===== src/rtl/binary_to_bcd_encoder.sv =====
// Sequential double-dabble binary-to-BCD converter, saturating on overflow.
// Optional BCD_ENC_AUTO_EN: also start whenever binary_in differs from the last value converted.
module binary_to_bcd_encoder #(
    parameter int BIN_W  = 20,
    parameter int DIGITS = 6
) (
    input  logic                clk,
    input  logic                rst_n,
    input  logic [BIN_W-1:0]    binary_in,
    input  logic                start,
    output logic                busy,
    output logic                done,
    output logic [4*DIGITS:0]   bcd_value,
    output logic                overflow
);

    localparam int SCR_W  = 4 * DIGITS;
    localparam int ITER_W = $clog2(BIN_W + 1);
    localparam logic [ITER_W-1:0] LAST_ITER = ITER_W'(BIN_W - 1);

    function automatic logic [63:0] max_val();
        logic [63:0] r;
        r = 64'd1;
        for (int i = 0; i < DIGITS; i++) r = r * 64'd10;
        return r - 64'd1;
    endfunction

    function automatic logic [SCR_W-1:0] all_nines();
        logic [SCR_W-1:0] r;
        r = '0;
        for (int i = 0; i < DIGITS; i++) r[4*i +: 4] = 4'h9;
        return r;
    endfunction

    localparam logic [63:0]      MAX_VAL = max_val();
    localparam logic [SCR_W-1:0] NINES   = all_nines();

    typedef enum logic [1:0] {
        IDLE,
        SHIFT,
        DONE
    } state_t;

    state_t            state;
    logic [BIN_W-1:0]  shift_reg;
    logic [SCR_W-1:0]  scratch;
    logic [ITER_W-1:0] iter;
    logic              ovf_cap;

    logic [SCR_W-1:0]  adjusted;
    logic [SCR_W-1:0]  next_scratch;
    logic [BIN_W-1:0]  next_shift;
    logic              trigger;
    logic              in_range_ovf;

    assign in_range_ovf = 64'(binary_in) > MAX_VAL;

`ifdef BCD_ENC_AUTO_EN
    logic [BIN_W-1:0] last_converted;

    assign trigger = start || (binary_in != last_converted);

    always_ff @(posedge clk) begin
        if (!rst_n) begin
            last_converted <= '0;
        end else if (state == IDLE && trigger) begin
            last_converted <= binary_in;
        end
    end
`else
    assign trigger = start;
`endif

    // Add-3 correction on each digit before the shift; carries out of a digit cannot occur.
    always_comb begin
        adjusted = scratch;
        for (int k = 0; k < DIGITS; k++) begin
            if (scratch[4*k +: 4] >= 4'd5) begin
                adjusted[4*k +: 4] = scratch[4*k +: 4] + 4'd3;
            end
        end
    end

    assign next_scratch = {adjusted[SCR_W-2:0], shift_reg[BIN_W-1]};
    assign next_shift   = {shift_reg[BIN_W-2:0], 1'b0};

    always_ff @(posedge clk) begin
        if (!rst_n) begin
            state     <= IDLE;
            busy      <= 1'b0;
            done      <= 1'b0;
            bcd_value <= '0;
            overflow  <= 1'b0;
            shift_reg <= '0;
            scratch   <= '0;
            iter      <= '0;
            ovf_cap   <= 1'b0;
        end else begin
            unique case (state)
                IDLE: begin
                    if (trigger) begin
                        shift_reg <= binary_in;
                        scratch   <= '0;
                        iter      <= '0;
                        ovf_cap   <= in_range_ovf;
                        busy      <= 1'b1;
                        state     <= SHIFT;
                    end
                end
                SHIFT: begin
                    shift_reg <= next_shift;
                    scratch   <= next_scratch;
                    iter      <= iter + ITER_W'(1);
                    // Results are only exposed once complete so displays never flicker.
                    if (iter == LAST_ITER) begin
                        bcd_value <= {1'b0, ovf_cap ? NINES : next_scratch};
                        overflow  <= ovf_cap;
                        done      <= 1'b1;
                        state     <= DONE;
                    end
                end
                DONE: begin
                    done  <= 1'b0;
                    busy  <= 1'b0;
                    state <= IDLE;
                end
                default: begin
                    busy  <= 1'b0;
                    done  <= 1'b0;
                    state <= IDLE;
                end
            endcase
        end
    end

endmodule


===== config.mk =====
export PLATFORM = ihp-sg13g2
export DESIGN_NAME = binary_to_bcd_encoder
export DESIGN_NICKNAME = d
export VERILOG_FILES = /design/src/rtl/binary_to_bcd_encoder.sv
export SDC_FILE = /design/constraint.sdc
export NUM_CORES = 1
export LEC_CHECK = 0
export ABC_AREA = 1
export BUFFER_PORTS_ARGS = -buffer_cell sg13g2_buf_2
export CORE_MARGIN = 25
export CORE_UTILIZATION = 45
export DETAILED_ROUTE_END_ITERATION = 6
export PLACE_DENSITY = 0.65
export SLEW_MARGIN = 20
export SYNTH_ARGS = -nofsm -noshare
export SYNTH_HDL_FRONTEND = slang
export SYNTH_SLANG_ARGS = --single-unit

===== constraint.sdc =====
create_clock -name clk -period 2.9 [get_ports clk]
set_input_delay 0.145 -clock clk [delete_from_list [all_inputs] [get_ports clk]]
set_output_delay 0.145 -clock clk [all_outputs]
set_load 0.01 [all_outputs]

==> results of run 1 <==
==> critical path, stage by stage (launching register included) <==
cell	delay (ns)
dfrbpq_1	0.19
inv_2	0.04
nor2_1	0.06
nand3_1	0.15
nor2_2	0.19
inv_2	0.12
nor2_2	0.15
buf_1	0.18
buf_1	0.17
buf_1	0.18
nand2_1	0.08
a21oi_1	0.07
==> area by class of cell <==
| type | instances | area [um2] | area share |
|---|---|---|---|
| flip-flops and latches | 79 | 3870 | 0.4571 |
| multi-input cells | 297 | 2584 | 0.3052 |
| repair buffers | 82 | 702.2 | 0.08294 |
| tie cells | 80 | 580.6 | 0.06858 |
| clock buffers | 17 | 391.9 | 0.04629 |
| inverters | 60 | 332.0 | 0.03922 |
| clock inverters | 1 | 5.443 | 0.0006429 |
==> cells in the mapped netlist <==
cell type,count,area [um2]
nand2_1,120,870.9
dfrbpq_1,79,3870
inv_1,57,310.3
a21oi_1,56,508.0
nor2_1,43,312.1
a221oi_1,19,275.8
buf_1,19,137.9
o21ai_1,16,145.2
xnor2_1,12,174.2
nand3_1,10,90.72
nor2b_1,6,54.43
nor3_1,5,45.36
a22oi_1,4,43.39
buf_2,3,27.22
inv_2,3,21.77
nand2_2,2,21.77
nor2_2,2,21.77
buf_8,1,23.59
nand2b_1,1,9.072
nor4_1,1,10.89
tiehi,1,7.258
tielo,1,7.258
==> layer usage <==
metal | vias up | global-route usage | share of wire
Metal3 | 52 | 0.08911 | 0.43
Metal5 | - | 0 | 0.0011
Metal4 | 3 | 0 | 0.020
Metal2 | 1398 | 0.1496 | 0.54
Metal1 | 1780 | - | -
==> stage by stage <==
step	hold WS [ns]	instance area, um2	setup WS [ns]	utilization
after floorplan	0.2601	7555	1.888	-
after global placement	0.2940	8036	1.304	0.5365
after detailed placement	0.2963	8036	1.191	0.5365
after CTS	0.02223	8466	1.172	0.5652
after global routing	0.01279	8466	0.9945	0.5652
final	0.03551	8466	1.199	0.5652
==> cells by family after synthesis <==
group | synth area share
xor gates and xnor gates | 0.02492
and+or+nand+nor | 0.2056
other | 0.002077
DFF | 0.5538
AOI/OAI and AO/OA | 0.1391
buffers and inverters | 0.07451
==> power by group through the flow <==
stage | registers, mW | clock network (mW) | logic (mW)
CTS | 1.52 | 0.711 | 0.113
floorplan | 1.53 | 0 | 0.0736
detailed placement | 1.53 | 0 | 0.111
finish | 1.52 | 0.694 | 0.114
global placement | 1.53 | 0 | 0.110
global route | 1.52 | 0.757 | 0.131
==> worst min path at each step <==
stage,startpoint,to,slack [ns],cells after the start
6_report,binary_in[5],shift_reg[5]$_SDFFE_PN0P_,0.04,3
4_1_cts,binary_in[5],shift_reg[5]$_SDFFE_PN0P_,0.02,3
2_1_floorplan,binary_in[16],shift_reg[16]$_SDFFE_PN0P_,0.26,2
3_3_place_gp,bcd_value[14]$_SDFFE_PN0P_,bcd_value[14]$_SDFFE_PN0P_,0.29,2
3_5_place_dp,scratch[8]$_SDFFE_PN0P_,scratch[8]$_SDFFE_PN0P_,0.30,2
5_1_grt,rst_n,bcd_value[0]$_SDFFE_PN0P_,0.01,3
==> flow_summary.json, run 1 <==
{
  "status": "finished with violations",
  "violations": "max-fanout violations",
  "tap_cells": 0,
  "switching_share": 0.1559,
  "fillers": 846,
  "grt_max_degree": 17,
  "maxSlewViolCount": 0,
  "vdd.ir_drop.worst_uv": 5357,
  "clockBufferDepth": 2,
  "p_seq_frac": 0.652,
  "cts_tree": "built",
  "crit_start": "iter[4]$_SDFFE_PN0P_",
  "cp_max_fo": 8,
  "p_total_mw": 2.326,
  "timing.final.crit_share": 0.5865,
  "drt_first_pass_iters": 4,
  "tightest_slew_ns": 0.2852,
  "die_h_um": 174.6,
  "arrival_ns": 1.91,
  "start_kind": "register",
  "yosysWarnings": 1,
  "routabilityCongestion": 0.5176,
  "rsz0062_at_grt": "no",
  "finalCriticalPeriod_ns": 1.701,
  "metal4_length_um": 249,
  "ys_ff_latch": 79,
  "max_freq_mhz": 588.0,
  "p_int_mw": 1.963,
  "switchingPower_mw": 0.3626,
  "rrSetupSlack_ns": 1.20,
  "cts_root_buf": "buf_4",
  "die-width_um": 174.6,
  "insertion_delay_ns": 0.33,
  "grt_pass1_vias": 3344,
  "place_hpwl_um": 9987,
  "drtAntennaViolNets": 0,
  "drt_iter0_markers": 186,
  "ioPinCount": 51,
  "grt_pass1_wl_um": 20490,
  "postCtsHoldBufs": 2,
  "drc": 0,
  "skew_ns": 0.002416,
  "drive_gt1_frac": 0.1185,
  "pwr-share-clk": 0.298,
  "diodes": 0,
  "rr_worst_depth": 11,
  "syn-cell-area_um2": 6989,
  "wl_metal3_um": 5443,
  "final_common_cell": "nand2_1",
  "cts_made_buffers": 17,
  "crit_path_end_kind": "register",
  "die-area_um2": 30490,
  "gr-usage-all-layers": 0.05800,
  "final_cell_mix": "nand2_1 (120), dfrbpq_1 (79), tiehi (79)",
  "r2r_start": "iter[4]$_SDFFE_PN0P_",
  "hold_class": "in2reg",
  "antenna_found_initial": 0,
  "finalHoldViolCount": 0,
  "relSlewSlack": 0.8863,
  "power_frac_comb": 0.049,
  "postCtsSetupBuffers": 0,
  "setup_violations": 0,
  "drv_fanout": 1,
  "gr-total-overflow": 0,
  "endpoint": "bcd_value[14]$_SDFFE_PN0P_",
  "tns_ns": 0,
  "synth_cell_types": 22,
  "layoutNonFillerInstCount": 616,
  "portBuffers": 49,
  "required_ns": 3.11,
  "metal2_length_um": 6824,
  "synth_seq_area_share": 0.5538,
  "cts_resized": 0,
  "cts.clk_slew.worst_paths_ns": 0.03,
  "initial_core_util": 0.4666,
  "fin_nets": 640,
  "rr_endpoint": "bcd_value[14]$_SDFFE_PN0P_",
  "core_um2": 14980,
  "power_density_nw_per_um2": 274.8,
  "syn2layout_area_growth_pct": 21.13,
  "dp.cells": 596,
  "crit_type": "reg2reg",
  "routed_wl_um": 12530,
  "routedWlPerCell_um": 20.34,
  "p_leak_nw": 439.8,
  "syn_inst": 461,
  "htreeDepth": 4,
  "avgSynthCellArea_um2": 15.16,
  "routed_via_density": 5.248,
  "vias": 3233,
  "maxCapViolCount": 0,
  "clock-sinks": 79,
  "rows": 32
}
Power figures use the tool's default switching activity.
==> inputs of run 2 (changes only) <==
==> constraint.sdc (replaced) <==
create_clock -name clk -period 1.7 [get_ports clk]
set_input_delay 0.085 -clock clk [delete_from_list [all_inputs] [get_ports clk]]
set_output_delay 0.085 -clock clk [all_outputs]
set_load 0.01 [all_outputs]
==> run 2 against run 1 <==
  * The run still ends with max-fanout violations unresolved
  * Worst setup slack got worse by 0.87 ns
  * Register-to-register slack got worse by 0.87 ns
  * Critical endpoint is now bcd_value[22]$_SDFFE_PN0P_
  * Wire length rose by 3.4%
==> flow_summary.json, run 2 (synthesis results as in run 1) <==
{
  "crit_type": "reg2reg",
  "maxSlewViolCount": 0,
  "r2r_start": "iter[0]$_SDFFE_PN0P_",
  "rr_endpoint": "bcd_value[22]$_SDFFE_PN0P_",
  "grt_pass1_vias": 3466,
  "rr_worst_depth": 9,
  "initial_core_util": 0.4666,
  "diodes": 0,
  "antenna_found_initial": 0,
  "postCtsHoldBufs": 21,
  "htreeDepth": 4,
  "final_cell_mix": "nand2_1 (120), dfrbpq_1 (79), tiehi (79)",
  "timing.final.crit_share": 0.8076,
  "die_h_um": 174.6,
  "fin_hold_ws_ns": 0.1772,
  "place_hpwl_um": 9987,
  "status": "finished with violations",
  "postCtsSetupBuffers": 0,
  "relSlewSlack": 0.8856,
  "tap_cells": 0,
  "portBuffers": 49,
  "vdd.ir_drop.worst_uv": 7733,
  "gr-usage-all-layers": 0.05998,
  "clockBufferDepth": 2,
  "drc": 0,
  "cts_resized": 0,
  "skew_ns": 0.004039,
  "cts_tree": "built",
  "finalHoldViolCount": 0,
  "rrSetupSlack_ns": 0.33,
  "cp_max_fo": 8,
  "violations": "max-fanout violations",
  "tightest_slew_ns": 0.2868,
  "syn2layout_area_growth_pct": 25.88,
  "vias": 3310,
  "fin_nets": 662,
  "setup_violations": 0,
  "cts_made_buffers": 17,
  "ioPinCount": 51,
  "hp-start": "start",
  "required_ns": 1.91,
  "arrival_ns": 1.58,
  "die-width_um": 174.6,
  "start_kind": "register",
  "insertion_delay_ns": 0.34,
  "final_common_cell": "nand2_1",
  "max_freq_mhz": 728.3,
  "drive_gt1_frac": 0.1144,
  "maxCapViolCount": 0,
  "drtAntennaViolNets": 0,
  "clock-sinks": 79,
  "drt_first_pass_iters": 4,
  "power_density_nw_per_um2": 454.2,
  "core_um2": 14980,
  "drv_fanout": 1,
  "grt_max_degree": 17,
  "routed_via_density": 5.188,
  "endpoint": "bcd_value[22]$_SDFFE_PN0P_",
  "p_leak_nw": 427.6,
  "rows": 32,
  "drt_iter0_markers": 114,
  "cts_root_buf": "buf_4",
  "crit_path_end_kind": "register",
  "final_core_util": 0.5873,
  "rsz0062_at_grt": "no",
  "die-area_um2": 30490,
  "routed_wl_um": 12950,
  "tns_ns": 0,
  "routedWlPerCell_um": 20.30,
  "grt_pass1_wl_um": 21280,
  "finalCriticalPeriod_ns": 1.373,
  "crit_start": "iter[0]$_SDFFE_PN0P_",
  "hold_class": "in2reg",
  "routabilityCongestion": 0.5156,
  "gr-total-overflow": 0,
  "cts.clk_slew.worst_paths_ns": 0.03
}
[run 2: changes by cell type in the layout (fill, tap and decap cells not counted), sizes merged]
cell	change
dlygate4sd3	+19
buf	+3
[run 2: how the worst min path moves through the flow]
stage                                      end  cells after the start
finish              shift_reg[16]$_SDFFE_PN0P_                      5
CTS                 shift_reg[16]$_SDFFE_PN0P_                      5
detailed placement  shift_reg[16]$_SDFFE_PN0P_                      3
global placement     shift_reg[0]$_SDFFE_PN0P_                      3
global route        shift_reg[16]$_SDFFE_PN0P_                      5
floorplan           shift_reg[16]$_SDFFE_PN0P_                      2
[run 2: per-stage QoR]
step                total power [mW]  cells  setup slack [ns]  cell area, um2
detailed placement             2.808    599            0.3349            8058
global route                   4.138    638            0.1458            8798
CTS                            4.019    638            0.3276            8798
global placement               2.804    599            0.4247            8058
floorplan                      2.736    539            0.6879            7555
finish                         3.996    638            0.3270            8798
[run 2: cell type report]
class	instances	area [um2]
fill	821	6182
multi-input combinational	297	2584
clock buffer	17	391.9
timing repair buffer	104	1034
tie	80	580.6
sequential	79	3870
clock inverter	1	5.443
inverter	60	332.0
[run 2: routing by layer]
layer / part of all wire / up-vias / wire length, um / track usage
Metal5: 0 / - / 0 / 0
Metal4: 0.016 / 0 / 202 / 0.0007260
Metal3: 0.42 / 50 / 5453 / 0.09002
Metal2: 0.56 / 1443 / 7297 / 0.1567
Metal1: - / 1817 / - / -
[run 2: critical path: stages, from the launching register on]
cell      delay, ns
dfrbpq_1       0.20
nand2_2        0.07
inv_1          0.04
nand3_1        0.11
nor2_2         0.18
inv_2          0.12
nor2_2         0.14
buf_1          0.22
nand2_1        0.09
a21oi_1        0.07
[run 2: power breakdown]
part	switching (mW)	internal (mW)
logic	0.136	0.0883
registers	0.0149	2.57
clock network	0.472	0.711
total	0.622	3.37
==> inputs of run 3 (changes only) <==
--- a/config.mk
+++ b/config.mk
@@ -5,7 +5,7 @@
 export SDC_FILE = /design/constraint.sdc
 export NUM_CORES = 1
 export LEC_CHECK = 0
-export ABC_AREA = 1
+export ABC_AREA = 0
 export BUFFER_PORTS_ARGS = -buffer_cell sg13g2_buf_2
 export CORE_MARGIN = 25
 export CORE_UTILIZATION = 45
==> constraint.sdc (replaced) <==
create_clock -name clk -period 1.3 [get_ports clk]
set_input_delay 0.065 -clock clk [delete_from_list [all_inputs] [get_ports clk]]
set_output_delay 0.065 -clock clk [all_outputs]
set_load 0.01 [all_outputs]
==> run 3 against run 2 <==
  * Non-clock buffer count fell by 11
  * Sequential cell count did not move
  * Wire length rose by 6.7%
  * Cell count fell by 4.1%
  * Critical path depth fell by 5
  * Final area rose by 1.2%
  * The flow still finishes with violations (max-fanout violations)
  * Count of clock-buffer cells in the layout did not move
  * Highest routed layer unchanged
  * First-iteration DRC count rose by 36%
==> flow_summary.json, run 3 <==
{
  "use_metal4": 0.0002869,
  "die-width_um": 178.5,
  "synth_comb_area_leader": "simple AND/OR/NAND/NOR gates",
  "crit_path_end_kind": "register",
  "ys_ff_latch": 79,
  "syn2layout_area_growth_pct": 19.75,
  "power_density_nw_per_um2": 584.7,
  "yosysWarnings": 1,
  "tns_ns": 0,
  "rr_worst_depth": 4,
  "tap_cells": 0,
  "metal4_length_um": 315,
  "rrSetupSlack_ns": 0.13,
  "ioPinCount": 51,
  "diodes": 0,
  "routabilityCongestion": 0.4918,
  "wl_metal3_um": 6029,
  "setup_slack_ns": 0.1343,
  "cts_root_buf": "buf_4",
  "worstHoldEndpoint": "shift_reg[5]$_SDFFE_PN0P_",
  "drt_iter0_markers": 155,
  "metal2_length_um": 7475,
  "antenna_found_initial": 0,
  "arrival_ns": 1.38,
  "maxCapViolCount": 0,
  "clock-sinks": 79,
  "yosys.area_share.simple": 0.2097,
  "routed_via_density": 5.533,
  "crit_type": "reg2reg",
  "pre_cts_ws_ns": 0.1308,
  "place_hpwl_um": 10490,
  "max_freq_mhz": 857.9,
  "crit_buf_inv": 0,
  "final_cell_mix": "nor2_1 (101), dfrbpq_1 (79), tiehi (79)",
  "finalCriticalPeriod_ns": 1.166,
  "clockBufferDepth": 2,
  "synth_seq_area_share": 0.5207,
  "cpPeakStageDelay_ns": 0.28,
  "cts.clk_slew.worst_paths_ns": 0.03,
  "vias": 3386,
  "use_metal2": 0.1525,
  "drive_gt1_frac": 0.1340,
  "drv_fanout": 1,
  "final_core_util": 0.5589,
  "drtAntennaViolNets": 0,
  "timing.final.crit_share": 0.8967,
  "drc": 0,
  "synth_mux_area_frac": 0.03174,
  "rows": 33,
  "syn_inst": 454,
  "required_ns": 1.51,
  "busiest_layer": "Metal2",
  "postCtsSetupBuffers": 0,
  "htreeDepth": 4,
  "synth_ff_type": "dfrbpq_1",
  "vdd.ir_drop.worst_uv": 13360,
  "start_kind": "register",
  "synth-xor-area-share": 0.01367,
  "synth_cell_types": 33,
  "gr-total-overflow": 0,
  "cp_slowest_cell": "nor3_2",
  "core_um2": 15930,
  "relSlewSlack": 0.8848,
  "rr_endpoint": "bcd_value[18]$_SDFFE_PN0P_",
  "ys_top_cells_by_area": "dfrbpq_1 (52%), nor2_1 (9.9%), o21ai_1 (5.9%), a22oi_1 (5.7%), mux2_1 (3.2%)",
  "skew_ns": 0.007089,
  "crit_chain": "nor2b_2, nand3_1, nor3_2, a21o_1",
  "routedWlPerCell_um": 22.58,
  "grt_util_metal3": 0.09522,
  "hp-start": "binary_in[5]",
  "crit_start": "state[0]$_SDFFE_PN0P_",
  "r2r_start": "state[0]$_SDFFE_PN0P_",
  "gr-usage-all-layers": 0.06038,
  "synth_top_area_cell": "dfrbpq_1",
  "synth_most_common_cell": "nor2_1",
  "avgSynthCellArea_um2": 16.37,
  "violations": "max-fanout violations",
  "grt_pass1_vias": 3590,
  "synth_top_area_share": 0.5207,
  "fin_nets": 636,
  "worstHoldPathCells": 5,
  "grt_pass1_wl_um": 21720,
  "initial_core_util": 0.4667,
  "tightest_slew_ns": 0.2890,
  "drt_first_pass_iters": 4,
  "insertion_delay_ns": 0.34,
  "routed_wl_um": 13820,
  "die-area_um2": 31870,
  "setup_violations": 0,
  "die_h_um": 178.5,
  "finalHoldViolCount": 0,
  "status": "finished with violations",
  "p_leak_nw": 475.3,
  "crit_family": "simple AND/OR/NAND/NOR gates",
  "rsz0062_at_grt": "no",
  "cts_made_buffers": 17,
  "syn-cell-area_um2": 7434,
  "cts_tree": "built",
  "synth_common_cells": "nor2_1 (101), dfrbpq_1 (79), o21ai_1 (48)",
  "maxSlewViolCount": 0,
  "final_common_cell": "nor2_1",
  "hold_class": "in2reg",
  "cp_max_fo": 7,
  "portBuffers": 49,
  "p_total_mw": 5.205,
  "grt_max_degree": 17,
  "synth_compound_gate_area_share": 0.1604
}
[run 3: cell count changes after synthesis, moves of 32 or more]
cell,previous run,this run
a21oi_1,56,10
a22oi_1,4,39
inv_1,57,23
nand2_1,120,25
nor2_1,43,101
o21ai_1,16,48
[run 3: cell type report]
class	instances	area (um2)
Clock inverter	1	5.443
Fill cell	903	7025
Sequential cell	79	3870
Clock buffer	17	391.9
Inverter	23	125.2
Multi-Input combinational cell	319	3090
Tie cell	80	580.6
Timing Repair Buffer	93	838.3
[run 3: repair_timing]
item | in CTS | in global routing
gates resized for setup | 0 | 0
hold buffers | 5 | 0
endpoints found under the setup margin | 0 | 0
endpoints found under the hold margin | 7 | 0
[run 3: cell families (layout without fill, tap and decap cells)]
| logic type | count (synthesis) | in the layout |
|---|---|---|
| and+or+nand+nor | 183 | 183 |
| AOI/OAI and AO/OA | 116 | 116 |
| DFF | 79 | 79 |
| buffers and inverters | 54 | 134 |
| muxes | 13 | 13 |
| xor gates and xnor gates | 7 | 7 |
| other | 2 | 80 |
[run 3: per-layer routing]
layer,vias to the layer above,share of wire
Metal1,1846,-
Metal2,1499,0.54
Metal3,41,0.44
Metal4,0,0.023
Metal5,-,0
[run 3: stage by stage]
step           cell area (um2)  instances  hold slack, ns
5_1_grt                   8901        612         0.01290
6_report                  8901        612         0.02548
3_3_place_gp              8422        589          0.2693
4_1_cts                   8901        612        0.009374
2_1_floorplan             8000        532          0.1793
3_5_place_dp              8422        589          0.2633
[run 3: how the worst max path moves through the flow]
stage,slack (ns),to,cells after the start
3_5_place_dp,0.13,bcd_value[10]$_SDFFE_PN0P_,4
6_report,0.13,bcd_value[18]$_SDFFE_PN0P_,4
5_1_grt,0.02,scratch[22]$_SDFFE_PN0P_,6
4_1_cts,0.12,bcd_value[18]$_SDFFE_PN0P_,4
3_3_place_gp,0.20,bcd_value[10]$_SDFFE_PN0P_,4
2_1_floorplan,0.36,overflow$_SDFFE_PN0P_,7
[run 3: worst register-to-register path, delay by kind of cell, from the launching register on]
family / cells / stage delay (ns)
flip-flops: 1 / 0.24
AND/OR/NAND/NOR: 3 / 0.63
AO/OA/AOI/OAI: 1 / 0.18
[run 3: report_power, final]
group | internal [mW] | switching, mW
Clock | 0.929 | 0.626
Combinational | 0.0949 | 0.171
Sequential | 3.36 | 0.0242
